<file path="config.mk">
export PLATFORM = asap7
export DESIGN_NAME = deser_queue_top
export DESIGN_NICKNAME = d
export VERILOG_FILES = /design/src/rtl/deser_queue_top.sv
export SDC_FILE = /design/constraint.sdc
export NUM_CORES = 1
export LEC_CHECK = 0
export ABC_AREA = 1
export BUFFER_PORTS_ARGS = -buffer_cell BUFx2_ASAP7_75t_R
export CORE_ASPECT_RATIO = 0.7
export CORE_MARGIN = 2.5
export CORE_UTILIZATION = 53
export CORNER = BC
export CTS_BUF_LIST = BUFx8_ASAP7_75t_R
export DETAILED_ROUTE_END_ITERATION = 10
export PLACE_DENSITY = 0.75
export SYNTH_ARGS = -nofsm -noshare
export SYNTH_HDL_FRONTEND = slang
export SYNTH_SLANG_ARGS = --single-unit
export TNS_END_PERCENT = 10
</file>
<file path="constraint.sdc">
# times in ps, capacitances in fF
create_clock -name clock -period 250 [get_ports clock]
set_input_delay 37.5 -clock clock [delete_from_list [all_inputs] [get_ports clock]]
set_output_delay 37.5 -clock clock [all_outputs]
set_load 5 [all_outputs]
</file>
<file path="src/rtl/deser_queue_top.sv">
// ---------------------------------------------------------------------------
// deser_queue_top
//
// Serial-to-parallel receive path feeding a small byte queue. One serial bit
// is captured per rising edge of write_in. Each completed byte is pushed into
// a circular queue that a downstream consumer drains with dequeue_in.
//
// Parameters:
//   DEPTH        queue entries; power of two, 1..8, so the count fits len_out
//
// Ports:
//   clock        system clock, all logic on the rising edge
//   reset        synchronous active-low reset
//   data_in      serial data bit, sampled when a write_in rise is seen
//   write_in     bit strobe; only the 0->1 transition is significant
//   status_out   1 while the deserializer accepts bits (RX), 0 while pushing
//   dequeue_in   level-sensitive pop request, one entry per cycle while high
//   data_out     last byte popped from the queue
//   len_out      current number of queue entries, 0..DEPTH
//
// Build option:
//   DESER_MSB_FIRST_EN  when defined the first received bit lands in bit 7;
//                       otherwise (default) the first bit lands in bit 0.
// ---------------------------------------------------------------------------
module deser_queue_top #(
  parameter int unsigned DEPTH = 8
) (
  input  logic       clock,
  input  logic       reset,
  input  logic       data_in,
  input  logic       write_in,
  output logic       status_out,
  input  logic       dequeue_in,
  output logic [7:0] data_out,
  output logic [3:0] len_out
);

  localparam int unsigned DATA_W = 8;
  localparam int unsigned CNT_W  = 3;
  localparam int unsigned LEN_W  = 4;
  localparam int unsigned PTR_W  = (DEPTH > 1) ? $clog2(DEPTH) : 1;

  typedef enum logic {
    RX   = 1'b0,
    PUSH = 1'b1
  } state_t;

  state_t              state_q;
  state_t              state_d;
  logic                write_q;
  logic [CNT_W-1:0]    bit_cnt_q;
  logic [CNT_W-1:0]    bit_cnt_d;
  logic [DATA_W-1:0]   shreg_q;
  logic [DATA_W-1:0]   shreg_d;
  logic [DATA_W-1:0]   shreg_shift_c;
  logic [PTR_W-1:0]    wr_ptr_q;
  logic [PTR_W-1:0]    rd_ptr_q;
  logic [DATA_W-1:0]   mem [DEPTH];

  logic                rise_c;
  logic                full_c;
  logic                push_c;
  logic                pop_c;

  // Circular pointer advance, wrapping modulo DEPTH.
  function automatic logic [PTR_W-1:0] next_ptr(input logic [PTR_W-1:0] ptr);
    if (ptr == PTR_W'(DEPTH - 1)) begin
      next_ptr = '0;
    end else begin
      next_ptr = ptr + PTR_W'(1);
    end
  endfunction

  // Strobe rise: current high, previous registered sample low.
  assign rise_c = write_in & ~write_q;

  // Full and pop decisions both use the pre-edge count.
  assign full_c = (len_out == LEN_W'(DEPTH));
  assign pop_c  = dequeue_in & (len_out != '0);

  // Bit order selection for the assembly register.
`ifdef DESER_MSB_FIRST_EN
  assign shreg_shift_c = {shreg_q[DATA_W-2:0], data_in};
`else
  assign shreg_shift_c = {data_in, shreg_q[DATA_W-1:1]};
`endif

  // Deserializer next-state and datapath control.
  always_comb begin
    state_d   = state_q;
    bit_cnt_d = bit_cnt_q;
    shreg_d   = shreg_q;
    push_c    = 1'b0;
    case (state_q)
      RX: begin
        if (rise_c) begin
          shreg_d = shreg_shift_c;
          if (bit_cnt_q == CNT_W'(DATA_W - 1)) begin
            bit_cnt_d = '0;
            state_d   = PUSH;
          end else begin
            bit_cnt_d = bit_cnt_q + CNT_W'(1);
          end
        end
      end
      PUSH: begin
        // Strobe rises here are deliberately dropped.
        if (!full_c) begin
          push_c  = 1'b1;
          state_d = RX;
        end
      end
      default: begin
        state_d = RX;
      end
    endcase
  end

  // Deserializer state, edge register and registered ready decode.
  always_ff @(posedge clock) begin
    if (!reset) begin
      state_q    <= RX;
      write_q    <= 1'b0;
      bit_cnt_q  <= '0;
      shreg_q    <= '0;
      status_out <= 1'b0;
    end else begin
      state_q    <= state_d;
      write_q    <= write_in;
      bit_cnt_q  <= bit_cnt_d;
      shreg_q    <= shreg_d;
      status_out <= (state_d == RX);
    end
  end

  // Queue storage; contents are invalidated by pointer reset, not cleared.
  always_ff @(posedge clock) begin
    if (reset && push_c) begin
      mem[wr_ptr_q] <= shreg_q;
    end
  end

  // Queue pointers, occupancy and pop data.
  always_ff @(posedge clock) begin
    if (!reset) begin
      wr_ptr_q <= '0;
      rd_ptr_q <= '0;
      len_out  <= '0;
      data_out <= '0;
    end else begin
      if (push_c) begin
        wr_ptr_q <= next_ptr(wr_ptr_q);
      end
      if (pop_c) begin
        data_out <= mem[rd_ptr_q];
        rd_ptr_q <= next_ptr(rd_ptr_q);
      end
      case ({push_c, pop_c})
        2'b10:   len_out <= len_out + LEN_W'(1);
        2'b01:   len_out <= len_out - LEN_W'(1);
        default: len_out <= len_out;
      endcase
    end
  end

endmodule

</file>
==> out/results.ini, run 1 <==
[clocking]
clockBufferDepth=2
cts_resized=0
clock_latency_ps=43
clock-sinks=96
postCtsHoldBufs=0
tritoncts=built
htree_levels=3
cts_root_buffer=BUFx8
cts_buffers=9
clkTransAtPathRegs_ps=15
postCtsSetupBuffers=0

[timing]
fin_skew_ps=3.20
hold_viol=0
relSlewSlack_pct=66.9
tightest_slew_ps=106
tns_ps=0
min_period_ps=217
rsz0062_at_grt=false
fmax_ghz=4.61
post-route-period-util_pct=86.8
slew_viol_final=0
finalSetupViolCount=0

[layout]
final_core_util_pct=59.2
final_common_cell=OAI21x1
num_antenna_cells=0
syn_to_final_growth_pct=5.95
instances_no_fill=624
postLayoutCellArea_um2=74.5
nets=557
drive_gt1_share_pct=14.6
final_cell_mix=OAI21x1 (125), DFFHQNx1 (96), NOR2x1 (63)

[synthesis]
seq_area_frac_synth_pct=39.8
synth_top_area_share_pct=39.8
synth_area_leaders=DFFHQNx1 (40%), OAI21x1 (21%), NOR2x1 (7.8%)
syn_avg_cell_area_um2=0.130
yosysTopAreaCell=DFFHQNx1
synth_warnings=1
syn_inst=542
synth_fp_nets=548
netlist_area_um2=70.4
ys_ff_latch=96
synth_cell_types=22

[route]
wl_per_cell_um=2.15
ant_nets=0
drc_errors=0
vias_per_cell=7.43
vias=4637
first_pass_iters=4
drt_iter0_drc=123
wirelength_um=1340

[die]
die-width_um=18.8
core_um2=126
die_h_um=14.6
io_pins=18
rows=34
dieArea_um2=275
start_util_pct=55.9

[critical_path]
endpoint_kind=register
critPathMostFrequentCell=AOI21x1
crit_type=register to register
cp_top_family=simple AND/OR/NAND/NOR gates
cp.required_ps=279
path_cells=BUFx3, AND2x2, AOI21x1, NAND2x1, INVx1, FAx1, XOR2x2, AND3x1, NOR2x1, AOI21x1
critPathMaxStageDelay_ps=42
arrival_ps=246
cp-start-kind=register
cp_num_buf_inv=2
cp_slowest_cell=DFFHQNx1
reg2reg_setup_slack_ps=33
worstPathMaxFanout=4

[place]
gp_congestion=0.578
placed_cells=608
place_area_um2=72.4
place.detailed.hpwl_um=1000
port-buffer-count=17

[power]
ir_drop_mv=8.44
powerDensity_nw_per_um2=24500
leakagePower_nw=45.9
power.total_mw=1.82

[global_route]
track_usage_pct=6.05
overflow=0
grt_pass1_vias=4079
grt_pass1_wl_um=2120
grt_max_degree=30

[hold_path]
worstHoldPathType=input pin to register

[run]
maxCapViolations=0

[run_status]
status=complete, no violations

per-layer routing:
metal,share of wire [%],wire length [µm],track usage [%],vias up
M7,0,0,0,-
M6,0,0,0,0
M5,1.6,22,1.11,0
M4,9.7,131,1.83,23
M3,44,596,10.5,235
M2,44,594,16.0,2574
M1,-,-,-,1805
worst reg2reg max path, delay by kind of cell (launching register included):
family | cells | stage delay [ps]
buffers and inverters | 2 | 30
xor gates and xnor gates | 1 | 32
and+or+nand+nor | 4 | 60
AOI/OAI and AO/OA | 2 | 20
DFF | 1 | 42
adders and majority gates | 1 | 19
through the flow:
stage	worst slack, ps	hold slack, ps
global route	25.6	5.42
floorplan	2.70	34.4
finish	33.0	7.37
global placement	40.4	35.3
CTS	32.2	6.10
detailed placement	37.6	35.3
cell type report:
| class | instances | area [µm²] |
|---|---|---|
| inverters | 59 | 2.64 |
| multi-input cells | 351 | 37.0 |
| well taps | 68 | 1.98 |
| clock buffers | 9 | 1.57 |
| flip-flops and latches | 96 | 28.0 |
| clock inverters | 7 | 0.583 |
| repair buffers | 34 | 2.78 |
| fillers | 643 | 51.4 |
synth_stat cells (all sizes together):
cell	number
DFFHQN	96
NAND2	35
AND2	6
NOR2	64
NOR3	1
XNOR2	1
OR4	11
OA21	14
FA	1
AOI221	1
AND3	9
OAI21	125
AO21	35
XOR2	2
AOI21	46
INV	59
BUF	36
state kept, by name (all words and copies together) (netlist names):
register    count
rd_ptr_q        3
data_out        8
status_out      1
bit_cnt_q       3
write_q         1
shreg_q         8
len_out         4
mem            64
state_q         1
wr_ptr_q        3
final timing paths:
check,startpoint,endpoint,depth (start not counted)
max,len_out[1]$_SDFFE_PN0P_,len_out[2]$_SDFFE_PN0P_,10
min,write_in,write_q$_SDFF_PN0_,2
max reg2reg,len_out[1]$_SDFFE_PN0P_,len_out[2]$_SDFFE_PN0P_,10
min reg2reg,mem[7][0]$_DFFE_PP_,mem[7][0]$_DFFE_PP_,1
cell families (layout without fill, tap and decap cells):
group                    count (synthesis)  count (layout)  synth area share, %
flip-flops                              96              96                 39.8
AND/OR/NAND/NOR                        126             126                 16.6
AO/OA/AOI/OAI                          221             221                 35.0
buffers and inverters                   95             109                 7.65
adder cells (fa/ha/maj)                  1               1                0.290
XOR/XNOR                                 3               3                0.684
report_power, final:
part	total (mW)	internal, mW	switching (mW)	leakage, nW
combinational	0.723	0.249	0.473	30.0
clock	0.400	0.180	0.220	1.79
sequential	0.700	0.655	0.0453	14.2
total	1.82	1.08	0.739	45.9
Note: power is estimated with default switching activity, not from simulation.
==> run 2: changes to the inputs <==
--- a/config.mk
+++ b/config.mk
@@ -9,11 +9,10 @@
 export BUFFER_PORTS_ARGS = -buffer_cell BUFx2_ASAP7_75t_R
 export CORE_ASPECT_RATIO = 0.7
 export CORE_MARGIN = 2.5
-export CORE_UTILIZATION = 53
+export CORE_UTILIZATION = 35
 export CORNER = BC
 export CTS_BUF_LIST = BUFx8_ASAP7_75t_R
 export DETAILED_ROUTE_END_ITERATION = 10
-export PLACE_DENSITY = 0.75
 export SYNTH_ARGS = -nofsm -noshare
 export SYNTH_HDL_FRONTEND = slang
 export SYNTH_SLANG_ARGS = --single-unit
==> out/results.ini, run 2 (synthesized netlist as in run 1, its figures left out) <==
[global_route]
grt_util_m3_pct=8.34  ; was 10.5%
grt-busiest-layer=M2  ; unchanged
grtUsagem2_pct=12.5  ; was 16.0%
grt_max_degree=35  ; was 30
overflow=0  ; unchanged
grtUsagem4_pct=1.64  ; was 1.83%
grt_pass1_wl_um=2250  ; was 2120 µm
track_usage_pct=4.80  ; was 6.05%
grt_pass1_vias=4072  ; was 4079

[layout]
regMostFlops=mem  ; unchanged
top_regs=mem: 64 flops, data_out: 8 flops, shreg_q: 8 flops  ; unchanged
syn_to_final_growth_pct=6.88  ; was 5.95%
num_antenna_cells=0  ; unchanged
final_core_util_pct=38.3  ; was 59.2%
nets=557  ; unchanged
drive_gt1_share_pct=14.4  ; was 14.6%
final_cell_mix=OAI21x1 (125), DFFHQNx1 (96), NOR2x1 (63)  ; unchanged
final_common_cell=OAI21x1  ; unchanged
postLayoutCellArea_um2=75.2  ; was 74.5 µm²
instances_no_fill=641  ; was 624
nFillCells=893  ; was 643
largest_reg_flops=64  ; unchanged

[critical_path]
path_cells=BUFx3, NAND2x1, INVx1, AOI21x1, NAND2x1, INVx1, FAx1, XOR2x2, AND3x1, NOR2x1, AOI21x1  ; was BUFx3, AND2x2, AOI21x1, NAND2x1, INVx1, FAx1, XOR2x2, AND3x1, NOR2x1, AOI21x1
arrival_ps=264  ; was 246 ps
r2r-start=len_out[3]$_SDFFE_PN0P_  ; was len_out[1]$_SDFFE_PN0P_
cp_num_buf_inv=3  ; was 2
critPathMaxStageDelay_ps=54  ; was 42 ps
crit_type=register to register  ; unchanged
startpoint=len_out[3]$_SDFFE_PN0P_  ; was len_out[1]$_SDFFE_PN0P_
cp-start-kind=register  ; unchanged
cp_top_family=flip-flops  ; was simple AND/OR/NAND/NOR gates
cp.required_ps=279  ; about the same
cp_slowest_cell=DFFHQNx1  ; unchanged
worstPathMaxFanout=4  ; unchanged
endpoint_kind=register  ; unchanged

[timing]
post-route-period-util_pct=93.8  ; was 86.8%
fmax_ghz=4.26  ; was 4.61 GHz
rsz0062_at_grt=false  ; unchanged
relSlewSlack_pct=62.6  ; was 66.9%
min_period_ps=234  ; was 217 ps
finalSetupViolCount=0  ; unchanged
tns_ps=0  ; unchanged
tightest_slew_ps=120  ; was 106 ps
slew_viol_final=0  ; unchanged
hold_viol=0  ; unchanged
fin_skew_ps=2.66  ; was 3.20 ps

[clocking]
cts_root_buffer=BUFx8  ; unchanged
clkTransAtPathRegs_ps=14  ; was 15 ps
clock_latency_ps=43  ; about the same
postCtsHoldBufs=0  ; unchanged
tritoncts=built  ; unchanged
htree_levels=3  ; unchanged
clockBufferDepth=2  ; unchanged
cts_buffers=9  ; unchanged
postCtsSetupBuffers=0  ; unchanged
clock-sinks=96  ; unchanged
cts_resized=0  ; unchanged

[hold_path]
worstHoldPathType=input pin to register  ; unchanged
hp-start=write_in  ; unchanged

[power]
switching_share_pct=39.3  ; was 40.5%
pwr-share-clk_pct=22.0  ; about the same
leakagePower_nw=46.1  ; was 45.9 nW
ir_drop_mv=8.32  ; was 8.44 mV
power.total_mw=1.84  ; was 1.82 mW
seq_power_share_pct=38.1  ; was 38.4%
intPower_mw=1.12  ; was 1.08 mW
power.switching_mw=0.724  ; was 0.739 mW
powerDensity_nw_per_um2=24500  ; about the same
power_frac_comb_pct=39.9  ; was 39.6%

[die]
io_pins=18  ; unchanged
die_h_um=16.9  ; was 14.6 µm
start_util_pct=35.9  ; was 55.9%
dieArea_um2=370  ; was 275 µm²
core_um2=196  ; was 126 µm²
die-width_um=21.9  ; was 18.8 µm
rows=43  ; was 34

[place]
port-buffer-count=17  ; unchanged
gp_congestion=0.568  ; was 0.578
place.detailed.hpwl_um=1040  ; was 1000 µm
placed_cells=626  ; was 608
place_area_um2=73.0  ; was 72.4 µm²

[run_status]
status=complete, no violations  ; unchanged

[route]
ant_nets=0  ; unchanged
vias_per_cell=7.16  ; was 7.43
vias=4587  ; was 4637
wirelength_um=1420  ; was 1340 µm
first_pass_iters=4  ; unchanged
drc_errors=0  ; unchanged
drt_iter0_drc=111  ; was 123
wl_per_cell_um=2.21  ; was 2.15 µm

[run]
maxCapViolations=0  ; unchanged

==> run 2: path summary, 6_finish.rpt <==
kind	end	slack, ps	cells after the start
max	len_out[2]$_SDFFE_PN0P_	16	11
min	write_q$_SDFF_PN0_	8	2
max reg2reg	len_out[2]$_SDFFE_PN0P_	16	11
min reg2reg	mem[7][3]$_DFFE_PP_	36	1
==> run 2: final cells by class <==
class / instances / area (µm²) / area share [%]
clock inverter: 4 / 0.248 / 0.330
timing repair buffer: 34 / 2.90 / 3.86
tap: 86 / 2.51 / 3.33
sequential: 96 / 28.0 / 37.2
multi-input combinational: 351 / 37.0 / 49.2
clock buffer: 11 / 1.92 / 2.56
inverter: 59 / 2.64 / 3.51
==> run 2: power by group through the flow <==
stage	registers, mW	logic [mW]	clock network (mW)
2_1_floorplan	0.696	0.643	0
3_3_place_gp	0.721	0.732	0
3_5_place_dp	0.722	0.734	0
4_1_cts	0.702	0.736	0.409
5_1_grt	0.704	0.770	0.427
6_report	0.701	0.735	0.405
==> run 2: metal layers <==
metal | wire length [µm] | part of all wire, %
M6 | 0 | 0
M4 | 111 | 7.8
M3 | 631 | 45
M2 | 651 | 46
M5 | 22 | 1.6
M7 | 0 | 0
==> run 2: stage by stage <==
step / setup WS, ps / hold WS (ps)
after floorplan: 2.70 / 34.4
after global placement: 25.8 / 35.4
after detailed placement: 21.3 / 35.5
after CTS: 16.1 / 6.60
after global routing: 1.99 / 6.22
final: 15.5 / 8.43
==> run 2: worst reg2reg max path: stages (launching register included) <==
cell      delay, ps
DFFHQNx1         54
BUFx3            22
NAND2x1           9
INVx1            10
AOI21x1          10
NAND2x1          13
INVx1            12
FAx1             20
XOR2x2           32
AND3x1           20
NOR2x1            9
AOI21x1           9
==> run 3: changes to the inputs <==
--- a/config.mk
+++ b/config.mk
@@ -6,6 +6,7 @@
 export NUM_CORES = 1
 export LEC_CHECK = 0
 export ABC_AREA = 1
+export ABC_CLOCK_PERIOD_IN_PS = 250
 export BUFFER_PORTS_ARGS = -buffer_cell BUFx2_ASAP7_75t_R
 export CORE_ASPECT_RATIO = 0.7
 export CORE_MARGIN = 2.5
@@ -13,6 +14,8 @@
 export CORNER = BC
 export CTS_BUF_LIST = BUFx8_ASAP7_75t_R
 export DETAILED_ROUTE_END_ITERATION = 10
+export REMOVE_ABC_BUFFERS = 1
+export SKIP_LAST_GASP = 1
 export SYNTH_ARGS = -nofsm -noshare
 export SYNTH_HDL_FRONTEND = slang
 export SYNTH_SLANG_ARGS = --single-unit
==> out/results.ini, run 3 (synthesized netlist as in run 1, its figures left out) <==
[layout]
final_cell_mix=OAI21x1 (125), DFFHQNx1 (96), NOR2x1 (63)  ; unchanged
top_regs=mem: 64 flops, data_out: 8 flops, shreg_q: 8 flops  ; unchanged
drive_gt1_share_pct=14.3  ; was 14.4%
regMostFlops=mem  ; unchanged
largest_reg_flops=64  ; unchanged
num_antenna_cells=0  ; unchanged
multi_input_area_um2=37.0  ; unchanged
nets=555  ; was 557
instances_no_fill=640  ; was 641
syn_to_final_growth_pct=6.71  ; was 6.88%
nFillCells=932  ; was 893
postLayoutCellArea_um2=75.1  ; was 75.2 µm²
seqCellArea_um2=28.0  ; unchanged
final_common_cell=OAI21x1  ; unchanged

[clocking]
clkTransAtPathRegs_ps=14  ; about the same
cts_buffers=9  ; unchanged
htree_levels=3  ; unchanged
cts_resized=0  ; unchanged
tritoncts=built  ; unchanged
postCtsHoldBufs=0  ; unchanged
clock_latency_ps=43  ; about the same
cts_root_buffer=BUFx8  ; unchanged
clock-sinks=96  ; unchanged
postCtsSetupBuffers=0  ; unchanged
clockBufferDepth=2  ; unchanged

[timing]
rsz0062_at_grt=false  ; unchanged
tightest_slew_ps=121  ; was 120 ps
fin_ws_ps=22.7  ; was 15.5 ps
fin_skew_ps=2.95  ; was 2.66 ps
slew_viol_final=0  ; unchanged
hold_viol=0  ; unchanged
fmax_ghz=4.40  ; was 4.26 GHz
post-route-period-util_pct=90.9  ; was 93.8%
finalSetupViolCount=0  ; unchanged
min_period_ps=227  ; was 234 ps
relSlewSlack_pct=62.3  ; was 62.6%
tns_ps=0  ; unchanged

[route]
first_pass_iters=3  ; was 4
wirelength_um=1470  ; was 1420 µm
drc_errors=0  ; unchanged
ant_nets=0  ; unchanged
vias=4673  ; was 4587
wl_per_cell_um=2.30  ; was 2.21 µm
drt_iter0_drc=77  ; was 111
vias_per_cell=7.30  ; was 7.16

[place]
place.detailed.hpwl_um=1080  ; was 1040 µm
port-buffer-count=17  ; unchanged
placed_cells=624  ; was 626
place_area_um2=72.9  ; was 73.0 µm²
gp_congestion=0.553  ; was 0.568
pre_cts_ws_ps=22.0  ; was 21.3 ps

[hold_path]
worstHoldPathType=input pin to register  ; unchanged
hp-start=write_in  ; unchanged

[critical_path]
cp_slowest_cell=DFFHQNx1  ; unchanged
critPathMaxStageDelay_ps=52  ; was 54 ps
crit_type=register to register  ; unchanged
cp_top_family=simple AND/OR/NAND/NOR gates  ; was flip-flops
path_cells=NAND2x1, OAI21x1, BUFx6f, NOR2x1, BUFx6f, NAND2x1, OA21x2  ; was BUFx3, NAND2x1, INVx1, AOI21x1, NAND2x1, INVx1, FAx1, XOR2x2, AND3x1, NOR2x1, AOI21x1
r2r-start=len_out[1]$_SDFFE_PN0P_  ; was len_out[3]$_SDFFE_PN0P_
worstPathMaxFanout=22  ; was 4
cp_num_buf_inv=2  ; was 3
cp-start-kind=register  ; unchanged
cp.required_ps=286  ; was 279 ps
startpoint=len_out[1]$_SDFFE_PN0P_  ; was len_out[3]$_SDFFE_PN0P_
endpoint_kind=register  ; unchanged
arrival_ps=263  ; was 264 ps

[die]
start_util_pct=35.9  ; unchanged
dieArea_um2=370  ; unchanged
io_pins=18  ; unchanged
core_um2=196  ; unchanged
die-width_um=21.9  ; unchanged
rows=43  ; unchanged
die_h_um=16.9  ; unchanged

[power]
power_frac_comb_pct=39.8  ; was 39.9%
powerDensity_nw_per_um2=24300  ; was 24500 nW/µm²
intPower_mw=1.10  ; was 1.12 mW
leakagePower_nw=46.0  ; was 46.1 nW
seq_power_share_pct=38.4  ; was 38.1%
pwr-share-clk_pct=21.8  ; was 22.0%
ir_drop_mv=9.53  ; was 8.32 mV
power.total_mw=1.83  ; was 1.84 mW
power.switching_mw=0.730  ; was 0.724 mW
switching_share_pct=40.0  ; was 39.3%

[global_route]
grt_pass1_vias=4156  ; was 4072
track_usage_pct=4.83  ; was 4.80%
grt_max_degree=45  ; was 35
overflow=0  ; unchanged
grt_pass1_wl_um=2250  ; about the same

[run]
maxCapViolations=0  ; unchanged

[run_status]
status=complete, no violations  ; unchanged

==> run 3: area by class of cell <==
type | instances | share of cell area [%]
multi-input cells | 351 | 49.3
flip-flops and latches | 96 | 37.3
repair buffers | 32 | 3.71
inverters | 59 | 3.51
well taps | 86 | 3.34
clock buffers | 10 | 2.33
clock inverters | 6 | 0.563
==> run 3: stage by stage <==
step           hold WS, ps  utilization [%]
2_1_floorplan         34.4                -
3_3_place_gp          35.3             37.2
3_5_place_dp          35.6             37.2
4_1_cts               6.42             38.3
5_1_grt               5.82             38.3
6_report              8.04             38.3
==> run 3: final timing paths <==
path                          to  slack [ps]  cells after the start
max          mem[2][0]$_DFFE_PP_          23                      7
min           write_q$_SDFF_PN0_           8                      2
max reg2reg  mem[2][0]$_DFFE_PP_          23                      7
min reg2reg  mem[7][5]$_DFFE_PP_          36                      1
==> run 3: power groups by stage <==
stage | clock network, mW | logic (mW) | registers [mW]
2_1_floorplan | 0 | 0.582 | 0.770
3_3_place_gp | 0 | 0.727 | 0.722
3_5_place_dp | 0 | 0.729 | 0.722
4_1_cts | 0.405 | 0.731 | 0.702
5_1_grt | 0.419 | 0.761 | 0.705
6_report | 0.399 | 0.727 | 0.702
==> run 3: per-layer routing <==
layer | routed length, µm | vias to the layer above | track usage (%)
M4 | 103 | 28 | 1.50
M2 | 699 | 2635 | 12.7
M6 | 0 | 0 | 0
M5 | 28 | 2 | 0.897
M3 | 638 | 207 | 8.40
M7 | 0 | - | 0
M1 | - | 1801 | -
==> run 3: worst reg2reg max path, delay by kind of cell (launching register included) <==
kind,cells,stage delay (ps)
compound gates,2,47
buf+inv,2,43
flops,1,52
simple gates,3,81
